<file path="config.mk">
export PLATFORM = asap7
export DESIGN_NAME = fix_conv_arbiter
export DESIGN_NICKNAME = d
export VERILOG_FILES = /design/src/rtl/fix_conv_arbiter.sv
export SDC_FILE = /design/constraint.sdc
export NUM_CORES = 1
export LEC_CHECK = 0
export ABC_AREA = 1
export BUFFER_PORTS_ARGS = -buffer_cell BUFx2_ASAP7_75t_R
export CELL_PAD_IN_SITES_DETAIL_PLACEMENT = 0
export CELL_PAD_IN_SITES_GLOBAL_PLACEMENT = 1
export CORE_UTILIZATION = 45
export CORNER = WC
export DETAILED_ROUTE_END_ITERATION = 7
export MAX_ROUTING_LAYER = M5
export PLACE_DENSITY = 0.95
export RECOVER_POWER = 25
export SYNTH_ARGS = -nofsm -noshare
export SYNTH_HDL_FRONTEND = slang
export SYNTH_SLANG_ARGS = --single-unit
</file>
<file path="constraint.sdc">
# times in ps, capacitances in fF
create_clock -name clk -period 998 [get_ports clk]
set_input_delay 199.6 -clock clk [delete_from_list [all_inputs] [get_ports clk]]
set_output_delay 199.6 -clock clk [all_outputs]
set_load 2 [all_outputs]
</file>
<file path="src/rtl/fix_conv_arbiter.sv">
// fix_conv_arbiter: round-robin two-requester 3-digit ASCII-to-binary converter
// Ports: clk, rst (sync, active-high); req0_i/data0_i, req1_i/data1_i requests with ASCII digits;
// gnt0_o/gnt1_o grant pulses; done0_o/done1_o completion pulses; result_o shared 10-bit value;
// err_o non-digit flag; busy_o. Define FIX_CONV_ERRCHK_EN to enable non-digit detection.
module fix_conv_arbiter (
  input  logic        clk,
  input  logic        rst,
  input  logic        req0_i,
  input  logic [23:0] data0_i,
  input  logic        req1_i,
  input  logic [23:0] data1_i,
  output logic        gnt0_o,
  output logic        gnt1_o,
  output logic        done0_o,
  output logic        done1_o,
  output logic [9:0]  result_o,
  output logic        err_o,
  output logic        busy_o
);
  typedef enum logic [2:0] {IDLE, D2, D1, D0, DONE} state_t;
  state_t r_state, w_next;
  logic r_ptr, r_id, w_win, w_req;
  logic [23:0] r_data, w_in;
  logic [9:0] r_acc, w_mac, w_res;
  logic [7:0] w_byte, w_sub;
  assign w_req = req0_i | req1_i;
  assign w_win = (req0_i & req1_i) ? r_ptr : req1_i;
  assign w_in = w_win ? data1_i : data0_i;
  assign w_byte = (r_state == D2) ? r_data[23:16] : (r_state == D1) ? r_data[15:8] : r_data[7:0];
  assign w_sub = w_byte - 8'h30;
  // D2 starts a fresh accumulation; later digits multiply-accumulate with 10-bit wrap
  assign w_mac = ((r_state == D2) ? 10'd0 : r_acc * 10'd10) + 10'(w_sub & 8'h0f);
`ifdef FIX_CONV_ERRCHK_EN
  logic r_bad, w_bad_in;
  function automatic logic non_digit(input logic [7:0] b);
    return (b < 8'h30) || (b > 8'h39);
  endfunction
  assign w_bad_in = non_digit(w_in[23:16]) | non_digit(w_in[15:8]) | non_digit(w_in[7:0]);
  assign w_res = r_bad ? 10'd0 : w_mac;
  assign err_o = (r_state == DONE) & r_bad;
  always_ff @(posedge clk)
    if (rst) r_bad <= 1'b0;
    else if (r_state == IDLE && w_req) r_bad <= w_bad_in;
`else
  assign w_res = w_mac;
  assign err_o = 1'b0;
`endif
  always_comb begin
    w_next = r_state;
    gnt0_o = (r_state == D2) & ~r_id;
    gnt1_o = (r_state == D2) & r_id;
    done0_o = (r_state == DONE) & ~r_id;
    done1_o = (r_state == DONE) & r_id;
    busy_o = r_state != IDLE;
    case (r_state)
      IDLE: w_next = w_req ? D2 : IDLE;
      D2: w_next = D1;
      D1: w_next = D0;
      D0: w_next = DONE;
      default: w_next = IDLE;
    endcase
  end
  always_ff @(posedge clk)
    if (rst) begin
      r_state <= IDLE;
      r_ptr <= 1'b0;
      r_id <= 1'b0;
      r_data <= 24'd0;
      r_acc <= 10'd0;
      result_o <= 10'd0;
    end else begin
      r_state <= w_next;
      if (r_state == IDLE && w_req) begin
        r_data <= w_in;
        r_id <= w_win;
      end
      if (r_state == D2 || r_state == D1 || r_state == D0) r_acc <= w_mac;
      if (r_state == D0) result_o <= w_res;
      if (r_state == DONE) r_ptr <= ~r_id;
    end
endmodule

</file>
After elaboration in Yosys (flattened, before gate mapping)
Cells that the tools add are included.

Register bits: 45. Input bits: 52. Output and inout bits: 16. Logic and storage cells: 32.

Add/sub/neg operators: 2. Multiply operators: 1. Equality and inequality tests: 4. Muxes and demuxes: 7. Bitwise gates (word level): 7. Reduce and logical (&&, ||, !) cells: 5.

Operator list (number): 20-bit 2-to-1 mux (1); 3-bit case mux with 4 select lines (1); 10-bit by 4-bit adder with 10-bit output (1); 10-bit by 3-bit multiplier with 9-bit output, second input constant (1); 10-bit 2-to-1 mux (1); 4-bit 2-to-1 mux (2); 3-bit by 2-bit == test with 1-bit output, second input constant (2); 1-bit bitwise AND (5); 4-bit by 1-bit subtractor with 4-bit output, second input constant (1); 3-bit by 1-bit == test with 1-bit output, second input constant (1); 3-bit == test, second input constant (1); 3-bit logical NOT (1); 3-bit nonzero test (1); 1-bit logical OR (2); 1-bit 2-to-1 mux (2); 1-bit logical AND (1); 1-bit inverter (1); 1-bit bitwise OR (1).

Logic depth before layout (Yosys ltp)
Depth in word-level cells: 5. Mapped depth: 13. Mapped depth without buffers: 12.

Worst setup path before layout
Ideal clock, no wire load.

Path kind: reg-to-reg. Start point: register r_acc[1]. End point: register result_o[8]. Library setup time: 29.9 ps. Arrival time: 546.3 ps. Required time: 968.1 ps. Path slack: 421.8 ps. Cell stages (with the launch flop): 11. Path buffers: 0. Period minus slack after synthesis: 576.2 ps. Cell sequence: DFFHQNx1 -> XNOR2x2 -> NOR2x1 -> FAx1 -> NOR2x1 -> INVx1 -> NOR2x1 -> NAND3x1 -> OR2x2 -> OAI21x1 -> AOI21x1.

Cells in the longest elaborated chain, start to end: 3.

RTL lines: from (decl) (line 24) `logic [9:0] r_acc, w_mac, w_res;`; from (signal assigned) (line 77) `if (r_state == D2 || r_state == D1 || r_state == D0) r_acc <= w_mac;`; 10-bit by 3-bit multiplier with 9-bit output (line 32) `assign w_mac = ((r_state == D2) ? 10'd0 : r_acc * 10'd10) + 10'(w_sub & 8'h0f);`; 10-bit 2-to-1 mux (line 32); 10-bit by 4-bit adder with 10-bit output (line 32); to (signal assigned) (line 78) `if (r_state == D0) result_o <= w_res;`; to (decl) (line 16) `output logic [9:0] result_o,`.

No other way between the ends. A chain may end at the register's enable or synchronous reset.

Worst setup path in the final report
Start point: register r_state[2]. End point: output gnt0_o.

Cells in the longest elaborated chain, start to end: 2.

RTL lines: from (decl) (line 21) `state_t r_state, w_next;`; from (signal assigned) (line 72) `r_state <= w_next;`; 3-bit by 1-bit == test with 1-bit output (line 50) `gnt0_o = (r_state == D2) & ~r_id;`; 1-bit bitwise AND (line 50); to (decl) (line 12) `output logic gnt0_o,`.

No other way between the ends.

==> summary.txt <==
Min path
  – Hold Path Depth: 2
  – Hold path endpoint: result_o[5]
  – Min-Delay Path Class: reg -> reg
  – Hold Path Origin: result_o[5]

Finish
  – Nets: 383
  – Diode count: 0
  – Number of fill cells in the layout: 445
  – Most common cell after layout, fill and taps aside: AO21x1
  – Most frequent cells in the layout: AO21x1 (52), BUFx2 (47), INVx1 (42)
  – Layout area overhead: 8.30%
  – Layout cell share with drive strength beyond 1: 32.6%

Critical path
  – Flop2flop setup slack: 361 ps
  – Critical-path maximum fanout: 13
  – Critical Path Source Type: register
  – Worst reg2reg path depth: 10
  – Slowest stage delay, CP: 135 ps
  – Crit. End Element: primary output
  – FF-to-FF Start: r_acc[3]
  – Critical path cell sequence: NAND2x1, NOR2x2, AND2x2, BUFx2
  – Critical path's top delay family: simple AND/OR/NAND/NOR gates
  – Critical-path top delay cell: DFFHQNx1
  – Worst reg2reg path endpoint: result_o[8]
  – Worst EP arrival: 447 ps
  – Sum of buffers and inverters on the critical path: 1
  – Req. time, crit path: 798 ps
  – Setup Crit Path Kind: reg -> out

Clock tree
  – # clock sinks: 36
  – Clock Latency Late Sink: 79 ps
  – Bufs on Longest Clock Path: 2
  – Setup bufs post-CTS: 0
  – CTS Hold Buffers Added: 0
  – Resized Gates After CTS: 0
  – Root Buffer: BUFx2
  – CTS tree: done
  – H-tree levels: 2
  – Worst-path clk slew: 58 ps
  – CTS Buf Count: 5

STA
  – Setup TNS: 0 ps
  – Fin. Hold Viols: 0
  – Tightest Pin Transition: 189 ps
  – Worst hold slack: 96.5 ps
  – Final Cycle Share: 64.8%
  – Pins over their slew limit: 0
  – RSZ-0062 raised after global routing: no
  – Final setup viols: 0
  – F_max: 1.55 GHz
  – Slew Limit Headroom: 40.8%
  – Worst Skew: 8.90 ps
  – Minimum clock period: 647 ps

Yosys
  – Ys async rst share: 0%
  – Post-synth cell types: 33
  – Synthesized cell area: 36.9 µm²
  – Syn Inst Count: 312
  – Top FF cell, synth: DFFHQNx1
  – Synth Net Count: 365
  – Synthesized area per cell: 0.118 µm²
  – Warnings from Yosys: 1
  – Synth Register Bits: 36
  – Register area share after synthesis: 28.5%

Global routing
  – GR Overflow Total: 0
  – First-pass GRT wire length: 972 µm
  – Number of global-route vias before repair: 2,386
  – Largest net degree at the start of global routing: 21
  – GRT Resource Usage Total: 7.77%

Power
  – Pwr Density: 3890 mW/mm²
  – P_leak: 0.456 µW
  – Worst VDD drop: 0.973 mV

Route
  – DR WL/cell: 1.38 µm
  – Total number of vias: 2,302
  – WL final: 549 µm
  – ANT nets after route: 0
  – Vias per cell: 5.80
  – Initial drt markers: 33
  – TritonRoute pass-1 iters: 2
  – DR DRC count: 0

Floorplanning
  – Chip width: 11.1 µm
  – Die area: 122 µm²
  – Initial Util: 45.9%
  – Row count: 33
  – # IOs: 68
  – Die H: 11.1 µm
  – Core Area: 80.4 µm²

Placement
  – Port Buffer Count: 42
  – Dpl hpwl: 471 µm
  – GPL Wtd Cong: 0.556

Status
  – Status: completed

Job
  – Maxcap violations: 0
stage by stage:
stage	utilization, %	std cells	cell area (µm²)	setup slack, ps	total power, µW
after global routing	49.7	397	39.9	331	162
after floorplan	-	312	36.9	422	133
final	49.7	397	39.9	351	155
after detailed placement	48.8	389	39.2	364	136
after global placement	48.8	389	39.2	376	135
after CTS	49.8	397	40.0	360	156
flip-flops by register name, indices dropped and copies added, names as in the netlist:
name,flops
result_o,10
r_ptr,1
r_state,3
r_id,1
r_acc,9
r_data,12
metal layers:
metal	vias to the layer above	routed length [µm]	track usage (%)	share of wire [%]
M4	20	25	1.91	4.6
M7	-	0	-	0
M2	1189	210	11.7	38
M3	75	295	13.4	54
M6	0	0	-	0
M1	1018	-	-	-
M5	0	18	1.67	3.3
worst register-to-register path, stage delays in order (launching register included):
cell and delay [ps]:
DFFHQNx1 140, XNOR2x2 83, NOR2x1 27, FAx1 124, NOR2x1 54, INVx1 25
NOR2x1 26, NAND3x1 51, OR2x2 49, OAI21x1 21, AOI21x1 21
report_power, final:
| part | internal (µW) | total [µW] | leakage (µW) | switching [µW] |
|---|---|---|---|---|
| clock network | 9.34 | 21.1 | 0.0130 | 11.8 |
| logic | 37.3 | 82.9 | 0.345 | 45.2 |
| registers | 44.0 | 51.4 | 0.0981 | 7.28 |
| total | 90.7 | 155 | 0.456 | 64.2 |
cell type report:
| cell class | count | area [µm²] | area share (%) |
|---|---|---|---|
| multi-input cells | 195 | 21.3 | 53.4 |
| flip-flops and latches | 36 | 10.5 | 26.3 |
| repair buffers | 42 | 3.06 | 7.67 |
| inverters | 49 | 2.29 | 5.73 |
| well taps | 66 | 1.92 | 4.82 |
| clock buffers | 7 | 0.685 | 1.72 |
| clock inverters | 1 | 0.117 | 0.292 |
| tie cells | 1 | 0.0437 | 0.110 |
worst max path at each step:
stage	from	endpoint	slack [ps]	cells past startpoint
final	r_state[2]	gnt0_o	351	4
after global routing	r_state[2]	gnt1_o	331	4
after CTS	r_acc[3]	result_o[8]	360	10
after detailed placement	r_acc[3]	r_acc[8]	364	10
after global placement	r_acc[3]	r_acc[8]	376	10
after floorplan	r_acc[1]	result_o[8]	422	10
cells by family (layout without fill, tap and decap cells):
kind of cell,Yosys count,in the layout,share of synthesized area (%)
adders and majority gates,1,1,0.554
xor gates and xnor gates,18,18,7.95
buffers and inverters,80,99,13.4
DFF,36,36,28.5
and+or+nand+nor,62,62,17.4
other,1,1,0.119
AOI/OAI and AO/OA,114,114,32.1
synth_stat cells, types with 3 or more instances:
library cell	number	area [µm²]
OA21x2	4	0.408
NAND2x1	15	1.31
OA211x2	14	1.63
NOR2x1	22	1.92
XNOR2x2	6	0.962
BUFx2	25	1.82
OAI21x1	13	1.52
INVx2	5	0.292
NOR2x2	4	0.583
XOR2x2	9	1.44
INVx1	42	1.84
AND2x2	9	0.787
AO21x1	52	4.55
AND3x1	3	0.262
DFFHQNx1	36	10.5
AOI21x1	30	3.50
No activity file was read; power rests on OpenSTA's default activity.
